File: src/rtl/mode_switch_arbiter.sv
// Round-robin arbiter for one mode-configured resource with a settle period on mode change.
// Define MODE_SWITCH_ARBITER_STICKY_EN to prefer requesters that match the current mode.
module mode_switch_arbiter #(
    parameter int N            = 4,
    parameter int SETTLE       = 3,
    parameter int STICKY_LIMIT = 4
) (
    input  logic           i_clk,
    input  logic           i_rst,
    input  logic [N-1:0]   i_req,
    input  logic [2*N-1:0] i_mode,
    input  logic [N-1:0]   i_done,
    output logic [N-1:0]   o_gnt,
    output logic [1:0]     o_mode,
    output logic           o_switching,
    output logic           o_err
);

    localparam int PW = (N > 1) ? $clog2(N) : 1;
    localparam int CW = $clog2(SETTLE + 1);
    localparam logic [1:0] MODE_A   = 2'd0;
    localparam logic [1:0] MODE_ILL = 2'd2;

    if (N < 2 || N > 8 || SETTLE < 1 || STICKY_LIMIT < 1) begin : g_param_chk
        $error("mode_switch_arbiter: parameter out of range");
    end

    typedef enum logic [1:0] {
        S_IDLE,
        S_SWITCH,
        S_GRANT
    } state_e;

    state_e         state_q, state_d;
    logic [1:0]     mode_q, mode_d;
    logic [N-1:0]   gnt_q, gnt_d;
    logic           err_q, err_d;
    logic [PW-1:0]  ptr_q, ptr_d;
    logic [PW-1:0]  win_q, win_d;
    logic [CW-1:0]  cnt_q, cnt_d;

    logic [N-1:0]   elig;
    logic           illegal;
    logic [PW:0]    pick;
    logic [PW-1:0]  pick_idx;
    logic [1:0]     pick_mode;

    // Lowest offset from ptr wins; loop runs high-to-low so the last hit is the winner.
    function automatic logic [PW:0] rr_pick(input logic [N-1:0] mask,
                                            input logic [PW-1:0] ptr);
        logic [PW:0] r;
        int          j;
        r = '0;
        for (int i = N - 1; i >= 0; i--) begin
            j = int'(ptr) + i;
            if (j >= N) j = j - N;
            if (mask[j[PW-1:0]]) r = {1'b1, j[PW-1:0]};
        end
        return r;
    endfunction

    function automatic logic [N-1:0] onehot(input logic [PW-1:0] idx);
        return {{(N-1){1'b0}}, 1'b1} << idx;
    endfunction

    function automatic logic [PW-1:0] ptr_next(input logic [PW-1:0] idx);
        return (int'(idx) == N - 1) ? '0 : idx + 1'b1;
    endfunction

`ifdef MODE_SWITCH_ARBITER_STICKY_EN
    localparam int SW = $clog2(STICKY_LIMIT + 1);
    logic [SW-1:0] sticky_q, sticky_d;
    logic [N-1:0]  same;
    logic          diff_pend;
    logic          sticky_hit;
`endif

    always_comb begin
        illegal = 1'b0;
        for (int k = 0; k < N; k++) begin
            elig[k] = i_req[k] && (i_mode[2*k +: 2] != MODE_ILL);
            if (i_req[k] && (i_mode[2*k +: 2] == MODE_ILL)) illegal = 1'b1;
        end
    end

`ifdef MODE_SWITCH_ARBITER_STICKY_EN
    always_comb begin
        for (int k = 0; k < N; k++) begin
            same[k] = elig[k] && (i_mode[2*k +: 2] == mode_q);
        end
        diff_pend  = |(elig & ~same);
        sticky_hit = (sticky_q >= SW'(STICKY_LIMIT));
        if (|same && !sticky_hit) pick = rr_pick(same, ptr_q);
        else                      pick = rr_pick(elig, ptr_q);
    end
`else
    always_comb pick = rr_pick(elig, ptr_q);
`endif

    assign pick_idx  = pick[PW-1:0];
    assign pick_mode = i_mode[2*int'(pick_idx) +: 2];

    always_comb begin
        state_d = state_q;
        mode_d  = mode_q;
        gnt_d   = gnt_q;
        ptr_d   = ptr_q;
        win_d   = win_q;
        cnt_d   = cnt_q;
        err_d   = illegal;
`ifdef MODE_SWITCH_ARBITER_STICKY_EN
        sticky_d = sticky_q;
`endif
        unique case (state_q)
            S_IDLE: begin
                if (pick[PW]) begin
                    win_d = pick_idx;
                    if (pick_mode == mode_q) begin
                        state_d = S_GRANT;
                        gnt_d   = onehot(pick_idx);
                    end else begin
                        state_d = S_SWITCH;
                        mode_d  = pick_mode;
                        cnt_d   = CW'(SETTLE - 1);
                    end
`ifdef MODE_SWITCH_ARBITER_STICKY_EN
                    if (pick_mode != mode_q || sticky_hit) sticky_d = '0;
                    else if (diff_pend)                   sticky_d = sticky_q + 1'b1;
`endif
                end
            end
            S_SWITCH: begin
                if (cnt_q == '0) begin
                    state_d = S_GRANT;
                    gnt_d   = onehot(win_q);
                end else begin
                    cnt_d = cnt_q - 1'b1;
                end
            end
            S_GRANT: begin
                if (i_done[win_q] || !i_req[win_q]) begin
                    state_d = S_IDLE;
                    gnt_d   = '0;
                    ptr_d   = ptr_next(win_q);
                end
            end
            default: state_d = S_IDLE;
        endcase
    end

    always_ff @(posedge i_clk) begin
        if (i_rst) begin
            state_q <= S_IDLE;
            mode_q  <= MODE_A;
            gnt_q   <= '0;
            ptr_q   <= '0;
            win_q   <= '0;
            cnt_q   <= '0;
            err_q   <= 1'b0;
`ifdef MODE_SWITCH_ARBITER_STICKY_EN
            sticky_q <= '0;
`endif
        end else begin
            state_q <= state_d;
            mode_q  <= mode_d;
            gnt_q   <= gnt_d;
            ptr_q   <= ptr_d;
            win_q   <= win_d;
            cnt_q   <= cnt_d;
            err_q   <= err_d;
`ifdef MODE_SWITCH_ARBITER_STICKY_EN
            sticky_q <= sticky_d;
`endif
        end
    end

    assign o_gnt       = gnt_q;
    assign o_mode      = mode_q;
    assign o_switching = (state_q == S_SWITCH);
    assign o_err       = err_q;

endmodule

File: config.mk
export PLATFORM = ihp-sg13g2
export DESIGN_NAME = mode_switch_arbiter
export DESIGN_NICKNAME = d
export VERILOG_FILES = /design/src/rtl/mode_switch_arbiter.sv
export SDC_FILE = /design/constraint.sdc
export NUM_CORES = 1
export LEC_CHECK = 0
export ABC_AREA = 0
export BUFFER_PORTS_ARGS = -buffer_cell sg13g2_buf_2
export CAP_MARGIN = 0
export CORE_MARGIN = 35
export CORE_UTILIZATION = 35
export CTS_BUF_LIST = sg13g2_buf_4 sg13g2_buf_8 sg13g2_buf_16
export CTS_CLUSTER_DIAMETER = 60
export DETAILED_ROUTE_END_ITERATION = 8
export SKIP_CTS_REPAIR_TIMING = 1
export SLEW_MARGIN = 15
export SYNTH_ARGS = -nofsm -noshare
export SYNTH_HDL_FRONTEND = slang
export SYNTH_SLANG_ARGS = --single-unit
File: constraint.sdc
create_clock -name i_clk -period 2.4 [get_ports i_clk]
set_input_delay 0.24 -clock i_clk [delete_from_list [all_inputs] [get_ports i_clk]]
set_output_delay 0.24 -clock i_clk [all_outputs]
set_load 0.1 [all_outputs]
==> flow_summary.ini, run 1 <==
[detailed_routing]
vias = 1235
drt_iter0_markers = 99
viasPerCell = 6.30
wl_per_cell_um = 25.8
wl_mm = 5.07
drc = 0
first_pass_iters = 4
ant_nets = 0

[clock_tree]
cts_buffer_depth = 2
path_clk_slew_ns = 0.04
clk_latency_ns = 0.19
clockRootBuffer = buf_4
htree_levels = 2
numCtsBuffers = 5
clkSinkCount = 15
cts_tree = done

[cells_and_area]
instances_no_fill = 196
syn_to_final_growth_pct = 19.4
diodes = 0
fillCellCount = 359
layout-drive-gt1-share_pct = 19.4
layout.nets = 215
fin_area_um2 = 2540
multi_input_area_um2 = 1300
seqCellArea_um2 = 735

[logic_synthesis]
ys_ff_latch = 15
synth_area_leaders = dfrbpq_1 (35%), a221oi_1 (6.1%), a21oi_1 (5.1%)
synth-warning-count = 1
synth_top_cell_by_area = dfrbpq_1
syn_area_per_cell_um2 = 14.2
ys_seq_area_share_pct = 34.5
synthesis.area_um2 = 2130
yosys.area.top_type_share_pct = 34.5
yosys.cell_types.count = 30
syn_inst = 150

[global_routing]
grt_pass1_wl_mm = 7.87
antenna_found_initial = 0
grt_pass1_vias = 1161
grt_max_degree = 9
grt_overflow = 0
grt_usage_pct = 3.19

[critical_path]
cpPeakStageDelay_ns = 0.29
worstPathMaxFanout = 6
cpMaxStageDelayCell = mux4_1
critPathCaptureType = flip-flop
cp.arrival_ns = 1.75
cp-start-kind = flip-flop
critical_path.top_delay_family = compound AO/OA/AOI/OAI gates
r2r_setup_slack_ns = 0.72
r2r-end = state_q[0]$_SDFFE_PP0P_
worstPathCellList = and2_1, a22oi_1, o21ai_1, a21oi_2, mux4_1, xnor2_1, buf_1, a21oi_1, a21o_1
worst-path-buf-inv = 1
crit_required_ns = 2.47
timing.rr.start = ptr_q[1]$_SDFFE_PP0P_
ff2ff_path_depth = 9
criticalPathCategory = flip-flop to flip-flop

[floorplanning]
die_x_um = 148
io_pins = 26
die_h_um = 148
num_rows = 19
taps = 0
fp.dieArea_um2 = 21900
core-area_um2 = 5580
start_util_pct = 38.1

[placed_design]
place_ws_ns = 0.571
place_area_um2 = 2470
dp.cells = 190
hpwl_mm = 4.29
gp_congestion = 0.481
port_buffers = 25

[sta]
rsz0062_at_grt = no
fin_skew_ns = 0.00777
max_freq_ghz = 0.595
slew_headroom_pct = 89.6
worst_slack_ns = 0.718
fin_crit_sh_pct = 70.1
slew_viol_final = 0
period_needed_ns = 1.68
drv_fanout = 0
finalSetupTns_ns = 0
hold_violations = 0
finalSetupViolations = 0
worst_pin_slew_ns = 0.260

[pwr]
ir_drop_v = 0.00507
total_leakage_power_nw = 198
power_w = 0.00123
power_density_nw_per_um2 = 482

[worst_hold_path]
hp-class = primary input to flip-flop
hp-start = i_rst
min_to = o_gnt[1]$_SDFFE_PP0P_
worst_hold_path.num_cells = 2

[outcome]
status = complete, no violations

[flow_run]
drv_cap = 0
-- logic make-up (layout without fill, tap and decap cells) --
kind of cell	count (synthesis)	after routing	share of synthesized area [%]
AND/OR/NAND/NOR	73	73	32.1
AO/OA/AOI/OAI	42	42	22.3
flip-flops	15	15	34.5
buffers and inverters	13	45	4.26
XOR/XNOR	3	3	2.04
multiplexers	3	3	4.43
other	1	15	0.341
-- cell usage after synthesis --
| master | number |
|---|---|
| dfrbpq_1 | 15 |
| nor2_1 | 13 |
| a21oi_1 | 12 |
| and2_1 | 12 |
| nor2b_1 | 11 |
| a221oi_1 | 9 |
| inv_1 | 8 |
| nand2_1 | 8 |
| a22oi_1 | 7 |
| a21o_1 | 6 |
| nand2b_1 | 6 |
| o21ai_1 | 6 |
| nor3_1 | 5 |
| buf_1 | 4 |
| nand3_1 | 4 |
| and3_1 | 3 |
| and4_1 | 3 |
| a21oi_2 | 2 |
| mux4_1 | 2 |
| nand2b_2 | 2 |
| nor3_2 | 2 |
| xnor2_1 | 2 |
| inv_8 | 1 |
| mux2_1 | 1 |
| nand2_2 | 1 |
| nand3b_1 | 1 |
| nor4_1 | 1 |
| or2_1 | 1 |
| tiehi | 1 |
| xor2_1 | 1 |
-- through the flow --
stage | hold slack, ns | util [%]
after floorplan | 0.307 | -
after global placement | 0.340 | 44.2
after detailed placement | 0.338 | 44.2
after CTS | 0.188 | 45.5
after global routing | 0.188 | 45.5
final | 0.196 | 45.5
-- registers in the layout, indices dropped and copies added, names as in the netlist --
register	count
ptr_q	2
win_q	2
o_mode	2
o_gnt	4
cnt_q	2
state_q	2
o_err	1
-- worst max-delay path by stage --
stage / slack (ns) / cells after the start / start / endpoint
after floorplan: 0.86 / 8 / i_mode[0] / state_q[0]$_SDFFE_PP0P_
after global routing: 0.61 / 9 / ptr_q[1]$_SDFFE_PP0P_ / state_q[0]$_SDFFE_PP0P_
final: 0.72 / 9 / ptr_q[1]$_SDFFE_PP0P_ / state_q[0]$_SDFFE_PP0P_
after detailed placement: 0.57 / 10 / i_mode[0] / state_q[0]$_SDFFE_PP0P_
after global placement: 0.64 / 10 / i_mode[0] / state_q[0]$_SDFFE_PP0P_
after CTS: 0.71 / 9 / ptr_q[1]$_SDFFE_PP0P_ / state_q[0]$_SDFFE_PP0P_
-- area by class of cell --
cell class	instances	area share, %
multi-input combinational	121	51.0
clock buffer	5	2.85
clock inverter	1	0.214
sequential	15	28.9
inverter	9	2.43
tie	15	4.28
timing repair buffer	30	10.3
-- placed cells by master, fill, tap and decap left out, types with 3 or more instances in the layout --
cell type  count
a21o_1         6
a21oi_1       12
a221oi_1       9
a22oi_1        7
and2_1        12
and3_1         3
and4_1         3
buf_1          5
buf_2         25
buf_4          5
dfrbpq_1      15
inv_1          9
nand2_1        8
nand2b_1       6
nand3_1        4
nor2_1        13
nor2b_1       11
nor3_1         5
o21ai_1        6
tiehi         15
-- power by group --
group | switching (W) | internal, W
Clock | 0.0000636 | 0.0000775
Combinational | 0.000377 | 0.000210
Sequential | 0.0000574 | 0.000442
-- per-layer routing --
layer / global-route usage, % / wire [um] / vias up / share of wire [%]
Metal5: 0 / 9 / - / 0.18
Metal4: 0 / 179 / 2 / 3.5
Metal3: 5.09 / 2090 / 45 / 41
Metal2: 7.95 / 2790 / 559 / 55
Metal1: - / - / 629 / -
Power figures use the tool's default switching activity.
==> inputs of run 2 (changes only) <==
ABC_AREA = 1   (was 0)
clock period = 1.6 ns   (was 2.4 ns; I/O delays follow)
==> run 2 against run 1 <==
- the flow now finishes with violations (setup timing)
- core utilization is 3.7 points higher
- synthesized cell count is 29% higher
- sequential power is 49% higher
- count of clock-buffer cells in the layout stayed put
- critical path type unchanged
- highest routed layer is now Metal4
==> flow_summary.ini, run 2 <==
[outcome]
status = finished with violations
violations = setup timing

[pwr]
total_leakage_power_nw = 203
power_density_nw_per_um2 = 818
p_seq_share_pct = 30.4
p_sw_share_pct = 42.7
clockPowerShare_pct = 8.3
p_switching_w = 0.00105
p_int_w = 0.00141
p_comb_share_pct = 61.3
ir_drop_v = 0.0127
power_w = 0.00245

[floorplanning]
die_h_um = 151
start_util_pct = 37.4
io_pins = 26
taps = 0
die_x_um = 151
core-area_um2 = 6100
fp.dieArea_um2 = 22700
num_rows = 20

[detailed_routing]
drt_iter0_markers = 56
wl_per_cell_um = 18.0
wl_mm = 4.96
ant_nets = 0
drc = 0
vias = 1364
first_pass_iters = 4
viasPerCell = 4.94

[worst_hold_path]
hp-start = i_rst
min_to = state_q[0]$_SDFFE_PP0P_
worst_hold_path.num_cells = 2
hp-class = primary input to flip-flop

[logic_synthesis]
synth_area_leaders = dfrbpq_1 (32%), nand2_1 (12%), nand3_1 (12%)
synthesis.area_um2 = 2280
ys.flop_type = dfrbpq_1
yosys.cell_count.top_type = nand2_1
ys_seq_area_share_pct = 32.2
yosys.cell_types.count = 26
syn_area_per_cell_um2 = 11.8
synth_top_cell_by_area = dfrbpq_1
syn_inst = 193
synth_common_cells = nand2_1 (39), nand3_1 (29), inv_1 (23), a21oi_1 (15), dfrbpq_1 (15)
synth-warning-count = 1
ys_ff_latch = 15
yosys.area.top_type_share_pct = 32.2

[clock_tree]
path_clk_slew_ns = 0.03
cts_buffer_depth = 2
numCtsBuffers = 5
cts_tree = done
clk_latency_ns = 0.18
clockRootBuffer = buf_4
clkSinkCount = 15
htree_levels = 2

[sta]
worst_slack_ns = -0.0901
drv_fanout = 0
slew_headroom_pct = 91.4
fin_crit_sh_pct = 106
rsz0062_at_grt = yes
slew_viol_final = 0
hold_violations = 0
max_freq_ghz = 0.592
period_needed_ns = 1.69
finalSetupTns_ns = -0.423
worst_pin_slew_ns = 0.217
finalSetupViolations = 8
fin_skew_ns = 0.00476

[critical_path]
cpMaxStageDelayCell = dfrbpq_1
r2r_setup_slack_ns = -0.09
cpPeakStageDelay_ns = 0.19
worstPathMaxFanout = 8
critPathCaptureType = flip-flop
timing.rr.start = ptr_q[0]$_SDFFE_PP0P_
cp-start-kind = flip-flop
worstPathCellList = buf_8, xnor2_1, inv_2, a21oi_2, nor2_2, nand2_2, nand2b_2, nand2_2, nand2_2, nand2_2, nand3_1, nand2_1, nand2b_2, nand2_2, nand2_2, nand2_2, nand2_2, nand2b_2, nor2b_2
worstSetupStartpoint = ptr_q[0]$_SDFFE_PP0P_
cp_common_cell = nand2_2
ff2ff_path_depth = 19
cp.arrival_ns = 1.75
r2r-end = o_gnt[3]$_SDFFE_PP0P_
crit_required_ns = 1.66
criticalPathCategory = flip-flop to flip-flop

[flow_run]
drv_cap = 0

[cells_and_area]
layout-drive-gt1-share_pct = 24.6
syn_to_final_growth_pct = 31.6
fillCellCount = 407
layout.nets = 295
largest_register_ffs = 4
layout_commonest_cell = buf_1
diodes = 0
final_cell_mix = buf_1 (39), nand2_1 (35), nand3_1 (29), buf_2 (25), inv_1 (23)

[global_routing]
grt_pass1_wl_mm = 7.86
antenna_found_initial = 0
grt_pass1_vias = 1369
grt_usage_pct = 3.09
grt_overflow = 0
grt_max_degree = 9

[placed_design]
hpwl_mm = 4.26
place_ws_ns = -0.105
port_buffers = 25
gp_congestion = 0.489
[run 2: logic make-up (layout without fill, tap and decap cells)]
logic type | after synthesis | count (layout) | synth area share [%]
xor+xnor | 2 | 2 | 1.27
compound gates | 25 | 25 | 10.6
flops | 15 | 15 | 32.2
buf+inv | 29 | 98 | 8.27
simple gates | 121 | 121 | 47.3
other cells | 1 | 15 | 0.318
[run 2: power by group through the flow]
| stage | Combinational [W] | Sequential [W] | Clock, W |
|---|---|---|---|
| floorplan | 0.000950 | 0.000892 | 0 |
| global placement | 0.00142 | 0.000755 | 0 |
| detailed placement | 0.00143 | 0.000754 | 0 |
| CTS | 0.00144 | 0.000749 | 0.000211 |
| global route | 0.00166 | 0.000757 | 0.000226 |
| finish | 0.00150 | 0.000747 | 0.000204 |
[run 2: stage by stage]
stage                     std cells  hold WS [ns]  util [%]  cell area (um2)
after floorplan                 207         0.216         -             2390
after global placement          266         0.307      46.9             2860
after detailed placement        266         0.308      46.9             2860
after CTS                       272         0.137      48.2             2940
after global routing            276         0.143      49.2             3000
final                           276         0.142      49.2             3000
[run 2: how the worst max path moves through the flow]
stage	to	slack (ns)	depth (start not counted)
after global placement	o_gnt[0]$_SDFFE_PP0P_	-0.04	20
after CTS	o_gnt[3]$_SDFFE_PP0P_	-0.1	19
final	o_gnt[3]$_SDFFE_PP0P_	-0.09	19
after floorplan	o_gnt[0]$_SDFFE_PP0P_	0.1	19
after detailed placement	o_gnt[3]$_SDFFE_PP0P_	-0.10	20
after global routing	o_gnt[3]$_SDFFE_PP0P_	-0.26	18
[run 2: critical path, delay by kind of cell (launching register included)]
family | cells | cell delay (ns)
DFF | 1 | 0.19
buffers and inverters | 2 | 0.15
AOI/OAI and AO/OA | 1 | 0.08
and+or+nand+nor | 15 | 1.01
xor gates and xnor gates | 1 | 0.13
[run 2: final cells by class]
cell class	count	area [um2]	share of cell area, %
inverters	27	167	5.56
clock buffers	5	72.6	2.42
flip-flops and latches	15	735	24.5
repair buffers	65	533	17.8
tie cells	15	109	3.63
multi-input cells	148	1380	45.9
clock inverters	1	5.44	0.181
[run 2: routing by layer]
metal	global-route usage [%]	up-vias	routed length (um)
Metal1	-	784	-
Metal2	7.36	559	2700
Metal3	5.22	21	2180
Metal4	0	0	85
Metal5	0	-	0
==> inputs of run 3 (changes only) <==
GPL_TIMING_DRIVEN = 0   (was unset)
clock period = 1.4 ns   (was 1.6 ns; I/O delays follow)
==> run 3 against run 2 <==
- the flow still finishes with violations (setup timing)
- sequential power is 15% higher
- final cell count is 9.8% lower
- clock skew is 0.0020 ns lower
- combinational power is 13% higher
- first-iteration DRC count is 13% lower
- largest cell class unchanged
==> flow_summary.ini, run 3 (synthesis results as in run 2) <==
[pwr]
clockPowerShare_pct = 8.4
p_switching_w = 0.00120
p_sw_share_pct = 43.0
p_int_w = 0.00159
power_density_nw_per_um2 = 973
ir_drop_v = 0.0130
p_comb_share_pct = 60.6
total_leakage_power_nw = 209
p_seq_share_pct = 31.0
power_w = 0.00278

[clock_tree]
htree_levels = 2
numCtsBuffers = 5
cts_buffer_depth = 2
path_clk_slew_ns = 0.04
cts_tree = done
clk_latency_ns = 0.18
clkSinkCount = 15
clockRootBuffer = buf_4

[sta]
finalSetupTns_ns = -2.91
rsz0062_at_grt = yes
fin_skew_ns = 0.00275
max_freq_ghz = 0.576
slew_viol_final = 0
period_needed_ns = 1.74
slew_headroom_pct = 91.2
drv_fanout = 0
fin_crit_sh_pct = 124
worst_slack_ns = -0.337
worst_pin_slew_ns = 0.221
finalSetupViolations = 10
hold_violations = 0

[critical_path]
worstPathMaxFanout = 8
critPathCaptureType = flip-flop
ff2ff_path_depth = 19
crit_required_ns = 1.46
timing.rr.start = ptr_q[0]$_SDFFE_PP0P_
cp-start-kind = flip-flop
criticalPathCategory = flip-flop to flip-flop
cp.arrival_ns = 1.80
r2r-end = o_gnt[2]$_SDFFE_PP0P_
worstSetupStartpoint = ptr_q[0]$_SDFFE_PP0P_
critPathCapture = o_gnt[2]$_SDFFE_PP0P_
r2r_setup_slack_ns = -0.34

[detailed_routing]
viasPerCell = 5.04
drc = 0
first_pass_iters = 4
drt_iter0_markers = 49
ant_nets = 0
wl_per_cell_um = 19.0
wl_mm = 4.72
vias = 1254

[placed_design]
gp_congestion = 0.490
place_ws_ns = -0.536
place_area_um2 = 2630
hpwl_mm = 3.92
port_buffers = 25

[cells_and_area]
syn_to_final_growth_pct = 25.4
diodes = 0
fin_area_um2 = 2860
layout-drive-gt1-share_pct = 31.3
multi_input_area_um2 = 1420
seqCellArea_um2 = 738
final_cell_mix = nand2_1 (29), nand3_1 (29), buf_2 (25), inv_1 (23), nand2_2 (22)
fillCellCount = 423
largest_register_ffs = 4
layout.nets = 268

[global_routing]
grt_max_degree = 9
grt_overflow = 0
grt_pass1_wl_mm = 7.26
grt_pass1_vias = 1200
grt_usage_pct = 2.89
antenna_found_initial = 0

[outcome]
status = finished with violations
violations = setup timing

[floorplanning]
start_util_pct = 37.4
taps = 0
io_pins = 26
core-area_um2 = 6100
die_x_um = 151
die_h_um = 151
fp.dieArea_um2 = 22700
num_rows = 20

[worst_hold_path]
hp-class = primary input to flip-flop

[flow_run]
drv_cap = 0
## run 3: changes by cell type in the layout (fill, tap and decap cells not counted), sizes merged
cell | previous run | this run
buf | 70 | 43
## run 3: power groups by stage
stage | logic (W) | registers, W | clock network, W
finish | 0.00169 | 0.000862 | 0.000234
global route | 0.00186 | 0.000875 | 0.000259
CTS | 0.00153 | 0.000856 | 0.000243
detailed placement | 0.00152 | 0.000861 | 0
global placement | 0.00151 | 0.000862 | 0
floorplan | 0.00109 | 0.00102 | 0
## run 3: how the worst min path moves through the flow
stage | from | end | slack, ns | cells past startpoint
2_1_floorplan | i_rst | o_err$_SDFF_PP0_ | 0.20 | 1
3_3_place_gp | i_rst | o_mode[0]$_SDFFE_PP0P_ | 0.31 | 2
3_5_place_dp | cnt_q[1]$_SDFFE_PP0P_ | cnt_q[1]$_SDFFE_PP0P_ | 0.31 | 2
4_1_cts | i_rst | o_mode[0]$_SDFFE_PP0P_ | 0.12 | 2
5_1_grt | i_rst | o_mode[0]$_SDFFE_PP0P_ | 0.12 | 2
6_report | i_rst | o_mode[0]$_SDFFE_PP0P_ | 0.12 | 2
## run 3: metrics by stage
step / utilization [%] / hold slack (ns) / std cells
2_1_floorplan: - / 0.196 / 207
3_3_place_gp: 42.9 / 0.308 / 232
3_5_place_dp: 43.1 / 0.308 / 234
4_1_cts: 44.4 / 0.118 / 240
5_1_grt: 46.9 / 0.116 / 249
6_report: 46.9 / 0.116 / 249
## run 3: critical path: stages (launching register included)
cell      delay [ns]
dfrbpq_2        0.20
buf_16          0.08
inv_4           0.03
nand3_1         0.10
nand3_1         0.07
nand2_2         0.08
nand2_2         0.05
nand3_1         0.11
nand2_2         0.07
nand2_2         0.11
nand2_2         0.05
nand3_1         0.12
nand3_1         0.09
nand2_2         0.07
nand2_2         0.05
nand2_2         0.09
buf_1           0.10
nand3_1         0.04
nand2_1         0.07
nor2b_2         0.04
## run 3: cell type report
class / count / share of cell area (%)
buffer: 1 / 0.254
inverter: 27 / 5.58
tie: 15 / 3.81
clock buffer: 5 / 2.54
sequential: 15 / 25.8
timing repair buffer: 37 / 12.3
clock inverter: 1 / 0.190
multi-input combinational: 148 / 49.5
## run 3: metal layers
layer | wire [um] | vias up | global-route usage, % | part of all wire [%]
Metal1 | - | 731 | - | -
Metal2 | 2710 | 515 | 7.28 | 57
Metal3 | 1980 | 8 | 4.56 | 42
Metal4 | 28 | 0 | 0 | 0.59
Metal5 | 0 | - | 0 | 0
